## src/rtl/adc_vd_sampler.sv

```systemverilog
`default_nettype none
// ============================================================================
//  Module   : adc_vd_sampler
//  Purpose  : Serial-ADC front end for the PSU voltage loop. Drives an 8-bit
//             SPI ADC (CPOL=1, MSB first, padding bits around the data),
//             averages 2**AVG_LOG2 frames and publishes the result on cur_vd
//             with a one-cycle vd_valid strobe. cur_vd feeds the cur_vd
//             input of PID_controller.
//  Ports    : clk       in   system clock, all logic on posedge
//             n_rst     in   synchronous active-low reset
//             en        in   conversion enable
//             adc_sdata in   ADC serial data out
//             adc_cs_n  out  ADC chip select, active low
//             adc_sclk  out  ADC serial clock, idles high
//             cur_vd    out  averaged voltage word, held between updates
//             vd_valid  out  1-cycle pulse when cur_vd updates
//             busy      out  high while adc_cs_n is low
//  Revision : 1.0  initial release
// ============================================================================
module adc_vd_sampler #(
  parameter int ADC_WIDTH  = 8,
  parameter int FRAME_BITS = 16,
  parameter int LEAD_BITS  = 3,
  parameter int CLK_DIV    = 2,
  parameter int QUIET_CYC  = 4,
  parameter int AVG_LOG2   = 2
) (
  input  logic                 clk,
  input  logic                 n_rst,
  input  logic                 en,
  input  logic                 adc_sdata,
  output logic                 adc_cs_n,
  output logic                 adc_sclk,
  output logic [ADC_WIDTH-1:0] cur_vd,
  output logic                 vd_valid,
  output logic                 busy
);

  // One tick counter serves both the SCLK divider (CONV) and the
  // inter-frame gap (QUIET), so it is sized for the larger of the two.
  localparam int c_TICK_MAX = (CLK_DIV > QUIET_CYC) ? CLK_DIV : QUIET_CYC;
  localparam int c_TICK_W   = $clog2(c_TICK_MAX + 1);
  localparam int c_BIT_W    = $clog2(FRAME_BITS + 1);
  localparam int c_CNT_W    = (AVG_LOG2 > 0) ? AVG_LOG2 : 1;
  localparam int c_ACC_W    = ADC_WIDTH + AVG_LOG2;

  localparam logic [c_TICK_W-1:0] c_DIV_LAST   = c_TICK_W'(CLK_DIV - 1);
  localparam logic [c_TICK_W-1:0] c_QUIET_LAST = c_TICK_W'(QUIET_CYC - 1);
  localparam logic [c_BIT_W-1:0]  c_BIT_LAST   = c_BIT_W'(FRAME_BITS - 1);
  localparam logic [c_BIT_W-1:0]  c_DATA_FIRST = c_BIT_W'(LEAD_BITS);
  localparam logic [c_BIT_W-1:0]  c_DATA_END   = c_BIT_W'(LEAD_BITS + ADC_WIDTH);
  localparam logic [c_CNT_W-1:0]  c_CNT_LAST   = c_CNT_W'((1 << AVG_LOG2) - 1);

  typedef enum logic [1:0] {
    S_IDLE  = 2'd0,
    S_CONV  = 2'd1,
    S_QUIET = 2'd2
  } state_t;

  state_t                r_state;
  state_t                w_state_next;
  logic [c_TICK_W-1:0]   r_tick;
  logic [c_BIT_W-1:0]    r_bit;
  logic [ADC_WIDTH-1:0]  r_shift;
  logic [c_ACC_W-1:0]    r_acc;
  logic [c_CNT_W-1:0]    r_cnt;
  logic                  r_cs_n;
  logic                  r_sclk;
  logic [ADC_WIDTH-1:0]  r_cur_vd;
  logic                  r_vd_valid;

  logic                  w_div_last;
  logic                  w_rise;
  logic                  w_frame_done;
  logic                  w_quiet_done;
  logic                  w_in_window;
  logic [ADC_WIDTH-1:0]  w_shift_in;
  logic [ADC_WIDTH-1:0]  w_shift_next;
  logic [c_ACC_W-1:0]    w_sum;
  logic [ADC_WIDTH-1:0]  w_avg;
  logic                  w_avg_done;

  assign w_div_last   = (r_tick == c_DIV_LAST);
  // A rise is a terminal-count toggle while SCLK is currently low.
  assign w_rise       = (r_state == S_CONV) && w_div_last && !r_sclk;
  assign w_frame_done = w_rise && (r_bit == c_BIT_LAST);
  assign w_quiet_done = (r_state == S_QUIET) && (r_tick == c_QUIET_LAST);
  assign w_in_window  = (r_bit >= c_DATA_FIRST) && (r_bit < c_DATA_END);

  generate
    if (ADC_WIDTH > 1) begin : g_shift_wide
      assign w_shift_in = {r_shift[ADC_WIDTH-2:0], adc_sdata};
    end else begin : g_shift_one
      assign w_shift_in = adc_sdata;
    end
  endgenerate

  // The word used at frame end includes a bit captured on that same edge,
  // which matters when the last data bit is also the last frame bit.
  assign w_shift_next = (w_rise && w_in_window) ? w_shift_in : r_shift;
  assign w_sum        = r_acc + c_ACC_W'(w_shift_next);
  assign w_avg        = ADC_WIDTH'(w_sum >> AVG_LOG2);
  assign w_avg_done   = (r_cnt == c_CNT_LAST);

  always_ff @(posedge clk) begin
    if (!n_rst) r_state <= S_IDLE;
    else        r_state <= w_state_next;
  end

  // en is only looked at in IDLE and on the final QUIET cycle, so a frame
  // once started always runs to completion.
  always_comb begin
    w_state_next = r_state;
    case (r_state)
      S_IDLE:  if (en)           w_state_next = S_CONV;
      S_CONV:  if (w_frame_done) w_state_next = S_QUIET;
      S_QUIET: if (w_quiet_done) w_state_next = en ? S_CONV : S_IDLE;
      default:                   w_state_next = S_IDLE;
    endcase
  end

  always_ff @(posedge clk) begin
    if (!n_rst) begin
      r_tick     <= '0;
      r_bit      <= '0;
      r_shift    <= '0;
      r_acc      <= '0;
      r_cnt      <= '0;
      r_cs_n     <= 1'b1;
      r_sclk     <= 1'b1;
      r_cur_vd   <= '0;
      r_vd_valid <= 1'b0;
    end else begin
      r_vd_valid <= 1'b0;
      r_cs_n     <= (w_state_next != S_CONV);
      r_shift    <= w_shift_next;
      case (r_state)
        S_IDLE: begin
          r_tick <= '0;
          r_bit  <= '0;
          r_sclk <= 1'b1;
          r_acc  <= '0;
          r_cnt  <= '0;
        end
        S_CONV: begin
          if (w_div_last) begin
            r_tick <= '0;
            r_sclk <= ~r_sclk;
          end else begin
            r_tick <= r_tick + 1'b1;
          end
          if (w_rise) r_bit <= w_frame_done ? '0 : r_bit + 1'b1;
          if (w_frame_done) begin
            if (w_avg_done) begin
              r_cur_vd   <= w_avg;
              r_vd_valid <= 1'b1;
              r_acc      <= '0;
              r_cnt      <= '0;
            end else begin
              r_acc <= w_sum;
              r_cnt <= r_cnt + 1'b1;
            end
          end
        end
        S_QUIET: begin
          r_sclk <= 1'b1;
          r_bit  <= '0;
          if (w_quiet_done) begin
            r_tick <= '0;
            // Falling back to IDLE throws away any partial average.
            if (!en) begin
              r_acc <= '0;
              r_cnt <= '0;
            end
          end else begin
            r_tick <= r_tick + 1'b1;
          end
        end
        default: begin
          r_tick <= '0;
          r_bit  <= '0;
          r_sclk <= 1'b1;
        end
      endcase
    end
  end

  assign adc_cs_n = r_cs_n;
  assign adc_sclk = r_sclk;
  assign cur_vd   = r_cur_vd;
  assign vd_valid = r_vd_valid;
  assign busy     = ~r_cs_n;

endmodule
`default_nettype wire

```

## config.mk

```make
export PLATFORM = asap7
export DESIGN_NAME = adc_vd_sampler
export DESIGN_NICKNAME = d
export VERILOG_FILES = /design/src/rtl/adc_vd_sampler.sv
export SDC_FILE = /design/constraint.sdc
export NUM_CORES = 1
export LEC_CHECK = 0
export BUFFER_PORTS_ARGS = -buffer_cell BUFx2_ASAP7_75t_R
export CAP_MARGIN = 30
export CORE_MARGIN = 1
export CORE_UTILIZATION = 42
export CORNER = BC
export CTS_CLUSTER_DIAMETER = 15
export DETAILED_ROUTE_END_ITERATION = 6
export GPL_ROUTABILITY_DRIVEN = 0
export SYNTH_ARGS = -nofsm -noshare
export SYNTH_HDL_FRONTEND = slang
export SYNTH_SLANG_ARGS = --single-unit
```

## constraint.sdc

```tcl
# times in ps, capacitances in fF
create_clock -name clk -period 420 [get_ports clk]
set_input_delay 63 -clock clk [delete_from_list [all_inputs] [get_ports clk]]
set_output_delay 63 -clock clk [all_outputs]
set_load 10 [all_outputs]
```

* After elaboration in Yosys (flattened, before gate mapping) *
Index checks and enable logic that the tools add are counted.

storage, ports and cells
  flip-flop bits (word level) = 41
  bits in latches = 0
  bits in writable memories = 0
  memory bits (read-only) = 0
  input port bits = 4
  output and inout bits = 12
  logic and storage cells = 62
  memories kept = 0

operators by class
  $add $sub $neg = 4
  multiply operators = 0
  div/mod/pow operators = 0
  order comparisons = 2
  equal/unequal tests = 10
  shifts and indexed selects = 0
  multiplexer cells = 21
  bitwise logic cells = 2
  reductions and logical operators = 13

operators by type and width
  cell                                                        number
  two-way mux 10 bit                                          4
  case mux 10 bit (3 select lines)                            1
  two-way mux 2 bit                                           7
  case mux 2 bit (3 select lines)                             2
  adder 10 x 8 -> 10 bit                                      1
  two-way mux 8 bit                                           1
  logical AND 1 bit                                           6
  two-way mux 3 bit                                           2
  inequality test 2 bit, second input constant                3
  case mux 3 bit (2 select lines)                             1
  AND reduction 3 bit                                         2
  adder 5 x 1 -> 5 bit, second input constant                 1
  equality test 5 x 4 -> 1 bit, second input constant         1
  >= comparator 5 x 2 -> 1 bit, second input constant         1
  less-than comparator 5 x 4 -> 1 bit, second input constant  1
  two-way mux 5 bit                                           1
  equality test 2 bit, second input constant                  2
  AND reduction 4 bit                                         1
  adder 3 x 1 -> 3 bit, second input constant                 1
  equality test 3 x 1 -> 1 bit, second input constant         1
  equality test 3 x 2 -> 1 bit, second input constant         1
  nonzero test 3 bit                                          1
  adder 2 x 1 -> 2 bit, second input constant                 1
  equality test 2 x 1 -> 1 bit, second input constant         1
  6 further kinds                                             8

* Longest topological paths before layout *
Gate-level depths: netlist of run 1.

  word-level depth = 9
  mapped depth = 12
  depth with buffers taken out = 9

* Worst setup path after synthesis of run 1 *
Ideal clock, no wire load.

  path kind = flip-flop to flip-flop
  start = register r_sclk, in the netlist adc_sclk
  end = register r_cur_vd[7], in the netlist cur_vd[7]
  setup time = 10.3 ps
  data arrival time = 313.7 ps
  slack = 96.0 ps
  stages on the path, launching flop included = 13
  clock period less this slack = 324.0 ps
  cells stage by stage = DFFHQNx1 INVx2 OR5x1 BUFx3 OR3x1 BUFx6f AO21x2 OR5x1 AO21x2 OA211x2 BUFx6f AND4x1 OR4x1

between the ends
  longest elaborated chain between the ends = 5
  elaborated cells on any way between the ends = 7
  classes of those cells = 1 x add/sub; 1 x mux; 5 x reduce/logical

ends and longest elaborated chain
  what                    line  text
  start, declared         68    logic r_sclk;
  start signal, assigned  148   r_sclk <= ~r_sclk;
  zero test 1 bit *       85    assign w_rise = (r_state == S_CONV) && w_div_last && !r_sclk;
  logical AND 1 bit *     85
  logical AND 1 bit       100   assign w_shift_next = (w_rise && w_in_window) ? w_shift_in : r_shift;
  two-way mux 8 bit       100
  adder 10 x 8 -> 10 bit  101   assign w_sum = r_acc + c_ACC_W'(w_shift_next);
  end signal, assigned    155   r_cur_vd <= w_avg;
  end, declared           69    logic [ADC_WIDTH-1:0] r_cur_vd;

Every way passes the cells marked *; elsewhere a longest branch is shown, timed or not.
A chain may end at the register's enable or synchronous reset.

* Worst setup path after layout of run 1 *
  start = register r_tick[1]
  end = register r_acc[7]

between the ends
  longest elaborated chain between the ends = 9
  elaborated cells on any way between the ends = 15
  classes of those cells = 1 x add/sub; 4 x eq/ne; 4 x mux; 6 x reduce/logical

ends and longest elaborated chain
  what                              line  text
  start, declared                   62    logic [c_TICK_W-1:0] r_tick;
  start signal, assigned            150   r_tick <= r_tick + 1'b1;
  start signal, assigned            176   r_tick <= r_tick + 1'b1;
  equality test 3 x 1 -> 1 bit      83    assign w_div_last = (r_tick == c_DIV_LAST);
  logical AND 1 bit (2 in a row)    85
  logical AND 1 bit                 100
  two-way mux 8 bit                 100
  adder 10 x 8 -> 10 bit            101
  two-way mux 10 bit                154   if (w_avg_done) begin
  two-way mux 10 bit                153   if (w_frame_done) begin
  case mux 10 bit (3 select lines)  137   case (r_state)
  end signal, assigned              160   r_acc <= w_sum;
  end, declared                     65    logic [c_ACC_W-1:0] r_acc;

Several ways; a longest one is shown, not always the timed one. The select of a mux whose other input is x is not followed.

==> results.cfg, run 1 <==
[finish]
drive_above_1_share = 0.3541
area.growth.synth_to_final_pct = 7.049
post-route-cell-area_um2 = 39.63
nNetsFinal = 308
finish.utilization = 0.4621
n_antenna_cell = 0
fin_cells = 373

[timing]
max_slew_margin = 0.7059
worst_slew_pin_slew_ps = 94.11
finalCriticalPeriod_ps = 342.2
setup_violations = 0
finalCritPeriodShare = 0.8148
rsz0062_at_grt = no
final.setup.tns_ps = 0
fmax_mhz = 2922
hold_ws_ps = 41.68
finalHoldViolCount = 0
setup_ws_ps = 77.78
skew_ps = 3.810
slew_viol_final = 0

[cts]
ctsRootBufferMaster = BUFx2
cts_hold_buf = 0
cts_sinks = 41
h-tree-depth = 2
tritoncts = built
clk_pin_slew_ps = 28
clockBufferDepth = 2
cts_setup_buffers = 0
postCtsResizedCells = 0
clock_latency_ps = 40
cts_buffers = 5

[power_and_ir_drop]
share_seq_of_total_power = 0.581
power_frac_comb = 0.052
clkPwrFrac = 0.367
power.total_uw = 255.3
internal_power_uw = 194.7
irDropWorstVdd_uv = 1579
p_sw_uw = 60.57
cellLeakagePower_nw = 25.69
switching_share = 0.2373
powerDensity_mw_per_mm2 = 6442

[route]
wl_per_cell_um = 1.724
drc = 0
ant_nets = 0
viasPerCell = 6.861
wl_m3_um = 333
m2Wirelength_um = 261
drtIter0Drc = 53
dr.pass1.iters = 3
wl_m4_um = 34
routed_wl_um = 643
num_vias = 2559

[status]
status = finished, final reports clean

[critical_path]
crit_fanout = 12
rrSetupSlack_ps = 78
worstRegToRegCells = 9
reg2reg_from = r_tick[1]$_SDFF_PN0_
arrival_ps = 374
worstPathRequired_ps = 452
cp-start-kind = flip-flop
crit_path_end_kind = flip-flop
path_class = reg2reg
r2r_end = r_acc[7]$_SDFFE_PN0P_

[logic_synthesis]
yosysTopAreaCellShare = 0.3230
synth_area_leader_cell = DFFHQNx1
netlist_top_cells_area = DFFHQNx1, OA21x2, AND3x1, XNOR2x2, INVx1
yosys_warnings = 1
yosysSeqAreaShare = 0.3230
synthDistinctLibCells = 37
synth.avg_cell_area_um2 = 0.1246
synth-seq-cells = 41
syn-cell-area_um2 = 37.02
syn_nets = 301
synth_cells = 297

[global_route]
grt_pass1_wl_mm = 1.070
overflow = 0
grt_pass1_vias = 2448
grt_max_degree = 38
grt_use_total = 0.06392

[place]
pre_cts_ws_ps = 77.92
dpl-instance-area_um2 = 38.80
numPortBuffers = 15
placed_cells = 365
dp_hpwl_um = 472.7

[floorplanning]
die_w_um = 11.39
dieArea_um2 = 129.7
io_pins = 16
die_h_um = 11.39
initial_core_util = 0.4317
core-area_um2 = 85.76
rows = 34

[min_path]
hold_end = cur_vd[3]$_SDFFE_PN0P_
min_path_type = reg2reg
hp-start = cur_vd[3]$_SDFFE_PN0P_
hold_path_depth = 1

[run]
maxCapViolations = 0
power by group through the flow:
| stage | logic [mW] | registers, mW | clock network (mW) |
|---|---|---|---|
| 2_1_floorplan | 0.0113 | 0.155 | 0 |
| 3_3_place_gp | 0.0134 | 0.154 | 0 |
| 3_5_place_dp | 0.0134 | 0.154 | 0 |
| 4_1_cts | 0.0134 | 0.148 | 0.0953 |
| 5_1_grt | 0.0140 | 0.149 | 0.100 |
| 6_report | 0.0134 | 0.148 | 0.0936 |
synthesized netlist by cell type (all sizes together):
cell type	instances
AND2	16
AND3	22
AND4	13
AND5	1
AO21	17
AO211	4
AO22	2
AO221	3
AO222	1
AO31	1
AO32	2
AOI21	6
AOI211	1
BUF	15
DFFHQN	41
INV	37
MAJ	3
NAND2	10
NAND3	1
NOR2	7
NOR3	2
OA21	20
OA211	13
OA31	1
OAI21	8
OR2	9
OR3	15
OR4	10
OR5	2
XNOR2	11
XOR2	3
how the worst max path moves through the flow:
| stage | cells past startpoint | endpoint | start |
|---|---|---|---|
| 4_1_cts | 9 | r_acc[7]$_SDFFE_PN0P_ | r_tick[1]$_SDFF_PN0_ |
| 6_report | 9 | r_acc[7]$_SDFFE_PN0P_ | r_tick[1]$_SDFF_PN0_ |
| 2_1_floorplan | 12 | cur_vd[7]$_SDFFE_PN0P_ | adc_sclk$_SDFFE_PN1P_ |
| 3_3_place_gp | 9 | cur_vd[5]$_SDFFE_PN0P_ | r_tick[1]$_SDFF_PN0_ |
| 3_5_place_dp | 9 | cur_vd[5]$_SDFFE_PN0P_ | r_tick[1]$_SDFF_PN0_ |
| 5_1_grt | 9 | r_acc[7]$_SDFFE_PN0P_ | r_state[1]$_SDFF_PN0_ |
critical path, stage by stage (launching register included):
cell and delay, ps:
DFFHQNx1 51, NAND2x1 12, OR5x1 52, OR3x1 52
AO21x2 34, OR5x1 32, AO21x2 28, AO222x2 36
NAND2x1 12, AO221x1 22
per-layer routing:
metal  part of all wire  vias up  global-route usage
M6                    0        0                   0
M5                0.023        0             0.01325
M3                 0.52       79              0.1382
M2                 0.41     1400              0.1402
M1                    -     1062                   -
M4                0.053       18             0.01629
M7                    0        -                   0
cell usage in the layout, fill, tap and decap left out, types with 3 or more instances in the layout:
master | Yosys | layout
DFFHQNx1 | 41 | 41
NAND2x1 | 10 | 10
AND3x1 | 22 | 22
AOI21x1 | 6 | 6
MAJx2 | 3 | 3
OR4x1 | 10 | 10
AND4x1 | 13 | 13
OA21x2 | 20 | 20
AO21x1 | 15 | 15
OR3x1 | 15 | 15
AND2x2 | 16 | 16
BUFx2 | 11 | 20
XNOR2x2 | 10 | 10
INVx1 | 35 | 35
NOR2x1 | 7 | 7
OR2x2 | 9 | 9
OA211x2 | 13 | 13
XOR2x2 | 3 | 3
AO221x1 | 3 | 3
OAI21x1 | 8 | 8
AO211x2 | 4 | 4
area by class of cell:
class	count	area, um2
inverter	37	1.648
fill	452	46.13
multi-input combinational	204	22.12
timing repair buffer	15	1.094
tap	68	1.983
sequential	41	11.96
clock buffer	8	0.8311
flip-flops by register name (all words and copies together), names as in the netlist:
name / flops
adc_cs_n: 1
adc_sclk: 1
cur_vd: 8
r_acc: 10
r_bit: 5
r_cnt: 2
r_shift: 8
r_state: 2
r_tick: 3
vd_valid: 1
kinds of logic after synthesis:
logic type,synth area share
XOR/XNOR,0.06105
AO/OA/AOI/OAI,0.2532
adder cells (fa/ha/maj),0.01063
AND/OR/NAND/NOR,0.2725
flip-flops,0.3230
buffers and inverters,0.07956
No activity file was read; power rests on OpenSTA's default activity.
==> inputs of run 2 (changes only) <==
--- a/config.mk
+++ b/config.mk
@@ -5,6 +5,7 @@
 export SDC_FILE = /design/constraint.sdc
 export NUM_CORES = 1
 export LEC_CHECK = 0
+export ABC_AREA = 1
 export BUFFER_PORTS_ARGS = -buffer_cell BUFx2_ASAP7_75t_R
 export CAP_MARGIN = 30
 export CORE_MARGIN = 1
==> constraint.sdc (replaced) <==
# times in ps, capacitances in fF
create_clock -name clk -period 350 [get_ports clk]
set_input_delay 52.5 -clock clk [delete_from_list [all_inputs] [get_ports clk]]
set_output_delay 52.5 -clock clk [all_outputs]
set_load 10 [all_outputs]
==> run 2 against run 1 <==
Compared with the run above: power increased by 40%; count of clock-buffer cells in the layout unchanged; non-clock buffer count increased by 1; global-route usage decreased by 0.30 points; clock power increased by 74%; via count decreased by 10%; hold slack got worse by 1.3 ps; clock skew increased by 0.40 ps; critical path type unchanged; first-iteration DRC count increased by 13%; fmax increased by 12%; largest power group unchanged; highest routed layer unchanged; largest cell class unchanged.
==> results.cfg, run 2 <==
[logic_synthesis]
netlist_top_cells_area = DFFHQNx1, AOI21x1, NAND2x1, INVx1, OAI21x1
synth-seq-cells = 41
synthFlopType = DFFHQNx1
synthDistinctLibCells = 31
yosys_warnings = 1
synth_area_leader_cell = DFFHQNx1
ys_async_sr_fraction = 0
yosysTopAreaCellShare = 0.3255
netlist_top_cells_count = INVx1, DFFHQNx1, AOI21x1, NAND2x1, NOR2x1
synth.avg_cell_area_um2 = 0.1208
synth_cells = 304
syn-cell-area_um2 = 36.73
syn_nets = 308
synth.most_common_cell = INVx1
yosysSeqAreaShare = 0.3255

[finish]
final_cell_mix = INVx1, DFFHQNx1, NAND2x1, AOI21x1, NOR2x1
post-route-cell-area_um2 = 40.72
fillerInstances = 462
final_common_cell = INVx1
nNetsFinal = 326
top_register = r_acc
drive_above_1_share = 0.2570
multiInputGateArea_um2 = 21.49
fin_cells = 391
n_antenna_cell = 0
area.growth.synth_to_final_pct = 10.88
seq_area_um2 = 11.96
largest_reg_flops = 10

[cts]
clk_pin_slew_ps = 31
cts_sinks = 41
ctsRootBufferMaster = BUFx2
h-tree-depth = 2
cts_buffers = 5
clockBufferDepth = 2
cts_hold_buf = 0
cts_setup_buffers = 0
clock_latency_ps = 41
tritoncts = built
postCtsResizedCells = 0

[min_path]
hp-start = en
hold_end = r_state[0]$_SDFF_PN0_
hold_path_depth = 3
min_path_type = in2reg

[route]
viasPerCell = 5.877
num_vias = 2298
dr.pass1.iters = 3
wl_m3_um = 250
drc = 0
drtIter0Drc = 60
wl_m4_um = 35
routed_wl_um = 573
m2Wirelength_um = 276
ant_nets = 0
wl_per_cell_um = 1.465

[run]
maxCapViolations = 0

[critical_path]
worstPathRequired_ps = 383
rrSetupSlack_ps = 43
worstRegToRegCells = 13
crit_fanout = 10
r2r_end = r_acc[4]$_SDFFE_PN0P_
reg2reg_from = r_state[1]$_SDFF_PN0_
arrival_ps = 340
cp-start-kind = flip-flop
path_class = reg2reg
crit_path_end_kind = flip-flop

[place]
pre_cts_ws_ps = 43.03
numPortBuffers = 15
placed_cells = 383
dpl-instance-area_um2 = 39.41
dp_hpwl_um = 442.8

[timing]
hold_ws_ps = 40.38
finalCriticalPeriod_ps = 306.7
worst_slew_pin_slew_ps = 68.07
fmax_mhz = 3261
finalCritPeriodShare = 0.8763
setup_violations = 0
skew_ps = 4.206
setup_ws_ps = 43.31
slew_viol_final = 0
max_slew_margin = 0.7873
final.setup.tns_ps = 0
finalHoldViolCount = 0
rsz0062_at_grt = no

[floorplanning]
dieArea_um2 = 128.8
io_pins = 16
die_w_um = 11.35
core-area_um2 = 85.26
rows = 34
die_h_um = 11.35
initial_core_util = 0.4307

[global_route]
grt_pass1_vias = 2276
grt_pass1_wl_mm = 1.006
grt_use_total = 0.06093
overflow = 0
grt_max_degree = 25

[power_and_ir_drop]
powerDensity_mw_per_mm2 = 8799
irDropWorstVdd_uv = 2320
cellLeakagePower_nw = 26.63

[status]
status = finished, final reports clean
[run 2: cell types whose count changed after synthesis, moves of 8 or more]
| cell | change |
|---|---|
| AOI21x1 | +27 |
| NAND2x1 | +23 |
| OAI21x1 | +10 |
| OR3x1 | -15 |
| INVx1 | +19 |
| AND4x1 | -13 |
| OA211x2 | -10 |
| XNOR2x2 | -8 |
| AND3x1 | -9 |
| NOR2x1 | +16 |
| OR4x1 | -9 |
| OR2x2 | -8 |
| BUFx2 | -8 |
[run 2: power by group]
part           internal, mW  total (mW)  switching, mW  leakage, nW
Sequential            0.177       0.178        0.00110         6.69
Clock                0.0991       0.163         0.0642         1.17
Combinational       0.00457      0.0172         0.0126         18.8
Total                 0.280       0.358         0.0779         26.6
[run 2: how the worst max path moves through the flow]
stage / from / endpoint / depth (start not counted)
after floorplan: r_tick[0]$_SDFF_PN0_ / r_acc[4]$_SDFFE_PN0P_ / 14
after global placement: r_state[1]$_SDFF_PN0_ / r_acc[4]$_SDFFE_PN0P_ / 13
after detailed placement: r_state[1]$_SDFF_PN0_ / r_acc[4]$_SDFFE_PN0P_ / 13
after CTS: r_state[1]$_SDFF_PN0_ / r_acc[4]$_SDFFE_PN0P_ / 13
after global routing: r_state[1]$_SDFF_PN0_ / r_acc[8]$_SDFFE_PN0P_ / 14
final: r_state[1]$_SDFF_PN0_ / r_acc[4]$_SDFFE_PN0P_ / 13
[run 2: metrics by stage]
step	total power, mW	utilization
global placement	0.2022	0.4622
floorplan	0.1989	-
finish	0.3583	0.4776
CTS	0.3596	0.4776
global route	0.3662	0.4776
detailed placement	0.2022	0.4622
[run 2: layer usage]
layer / global-route usage / part of all wire
M7: 0 / 0
M6: 0 / 0
M5: 0.01432 / 0.019
M4: 0.02024 / 0.061
M3: 0.1097 / 0.44
M2: 0.1543 / 0.48
[run 2: critical path, stage by stage (launching register included)]
cell,delay [ps]
DFFHQNx1,60
NAND3x2,29
NOR2x2,17
NAND2x2,20
NOR2x2,28
NAND2x1,19
AOI21x1,13
NOR2x1,17
NAND2x1,12
OAI21x1,18
XNOR2x2,29
INVx2,6
AO21x1,14
AND2x4,13
[run 2: cell type report]
type	instances	area share
flip-flops and latches	41	0.2936
inverters	60	0.06874
well taps	68	0.04869
multi-input cells	198	0.5277
clock buffers	8	0.03222
repair buffers	16	0.02900
[run 2: kinds of logic (layout without fill, tap and decap cells)]
logic type,after synthesis,count (layout),share of synthesized area
AO/OA/AOI/OAI,86,86,0.2568
XOR/XNOR,8,8,0.03573
buffers and inverters,65,84,0.08932
flip-flops,41,41,0.3255
AND/OR/NAND/NOR,104,104,0.2926
==> inputs of run 3 (changes only) <==
--- a/config.mk
+++ b/config.mk
@@ -6,7 +6,7 @@
 export NUM_CORES = 1
 export LEC_CHECK = 0
 export ABC_AREA = 1
-export BUFFER_PORTS_ARGS = -buffer_cell BUFx2_ASAP7_75t_R
+export BUFFER_PORTS_ARGS = -buffer_cell BUFx3_ASAP7_75t_R
 export CAP_MARGIN = 30
 export CORE_MARGIN = 1
 export CORE_UTILIZATION = 42
==> run 3 against run 2 <==
Compared with the run above: final area increased by 0.54%; via count rose by 0.30%; count of clock-buffer cells in the layout did not move; critical endpoint unchanged.
==> results.cfg, run 3 (synthesized netlist as in run 2, its figures left out) <==
[place]
numPortBuffers = 15
dp_hpwl_um = 446.1
placed_cells = 383

[critical_path]
cp_num_buf_inv = 1
slowest_delay_ps = 60
arrival_ps = 344
cpMaxStageDelayCell = DFFHQNx1
cp_top_family = simple AND/OR/NAND/NOR gates
cp-start-kind = flip-flop
crit_chain = NAND3x2 > NOR2x2 > NAND2x2 > NOR2x2 > NAND2x1 > AOI21x1 > NOR2x1 > NAND2x1 > OAI21x1 > XNOR2x2 > INVx2 > AO21x1 > AND2x4
crit_path_end_kind = flip-flop
crit_fanout = 10
path_class = reg2reg
worstPathRequired_ps = 383

[cts]
cts_buffers = 5
cts_sinks = 41
clockBufferDepth = 2
h-tree-depth = 2
cts_setup_buffers = 0
clock_latency_ps = 41
cts_hold_buf = 0
clk_pin_slew_ps = 31
postCtsResizedCells = 0
ctsRootBufferMaster = BUFx2
tritoncts = built

[finish]
area.growth.synth_to_final_pct = 11.47
fin_cells = 391
nNetsFinal = 326
n_antenna_cell = 0
drive_above_1_share = 0.2570
finish.utilization = 0.4802
final_common_cell = INVx1
final_cell_mix = INVx1, DFFHQNx1, NAND2x1, AOI21x1, NOR2x1
multiInputGateArea_um2 = 21.49
largest_reg_flops = 10
top_register = r_acc
seq_area_um2 = 11.96
fillerInstances = 462

[global_route]
grt_pass1_vias = 2224
grt_pass1_wl_um = 975
grt_use_total = 0.05961
overflow = 0
grt_max_degree = 25

[timing]
hold_ws_ps = 38.47
max_slew_margin = 0.7994
finalCritPeriodShare = 0.8871
finalCriticalPeriod_ps = 310.5
final.setup.tns_ps = 0
finalHoldViolCount = 0
skew_ps = 4.190
setup_violations = 0
worst_slew_pin_slew_ps = 64.21
slew_viol_final = 0
rsz0062_at_grt = no
fmax_mhz = 3221

[floorplanning]
die_h_um = 11.35
core-area_um2 = 85.26
initial_core_util = 0.4307
die_w_um = 11.35
io_pins = 16
dieArea_um2 = 128.8
rows = 34

[status]
status = finished, final reports clean

[run]
maxCapViolations = 0

[min_path]
min_path_type = in2reg

[power_and_ir_drop]
powerDensity_mw_per_mm2 = 8748
irDropWorstVdd_uv = 2302
power.total_uw = 358.1
cellLeakagePower_nw = 27.11

[route]
drc = 0
viasPerCell = 5.895
routed_wl_um = 572
drtIter0Drc = 53
dr.pass1.iters = 2
wl_m4_um = 31
num_vias = 2305
wl_m3_um = 259
top_layer = M5
wl_per_cell_um = 1.463
m2Wirelength_um = 271
ant_nets = 0
run 3: cell type report:
| class | count | area share |
|---|---|---|
| clock buffers | 8 | 0.03205 |
| inverters | 60 | 0.06838 |
| multi-input cells | 198 | 0.5249 |
| flip-flops and latches | 41 | 0.2920 |
| well taps | 68 | 0.04843 |
| repair buffers | 16 | 0.03419 |
run 3: report_power, final:
part           leakage (nW)  internal (mW)  switching, mW  total [mW]
logic                  19.2        0.00516         0.0125      0.0177
clock network          1.17         0.0990         0.0636       0.163
registers              6.69          0.177        0.00112       0.178
total                  27.1          0.281         0.0772       0.358
run 3: worst reg2reg max path, stage delays in order (launching register included):
cell and delay [ps]:
DFFHQNx1 60, NAND3x2 30, NOR2x2 18, NAND2x2 20, NOR2x2 30, NAND2x1 20
AOI21x1 13, NOR2x1 18, NAND2x1 13, OAI21x1 19, XNOR2x2 29, INVx2 6
AO21x1 14, AND2x4 14
run 3: metal layers:
metal | vias to the layer above | global-route usage
M7 | - | 0
M6 | 0 | 0
M5 | 0 | 0.01432
M4 | 12 | 0.01895
M3 | 53 | 0.1083
M2 | 1247 | 0.1503
M1 | 993 | -
run 3: worst paths after layout:
path	from	end	slack (ps)	cells after the start
worst max-delay path	r_state[1]$_SDFF_PN0_	r_acc[4]$_SDFFE_PN0P_	39	13
worst min-delay path	n_rst	r_state[1]$_SDFF_PN0_	38	2
worst max register to register	r_state[1]$_SDFF_PN0_	r_acc[4]$_SDFFE_PN0P_	39	13
worst min register to register	r_bit[3]$_SDFFE_PN0P_	r_bit[3]$_SDFFE_PN0P_	46	2
run 3: per-stage QoR:
stage	setup slack [ps]	instance area [um2]
6_report	39.50	40.94
5_1_grt	27.94	40.94
4_1_cts	41.87	40.94
3_5_place_dp	42.34	39.63
3_3_place_gp	45.28	39.63
2_1_floorplan	60.95	36.73
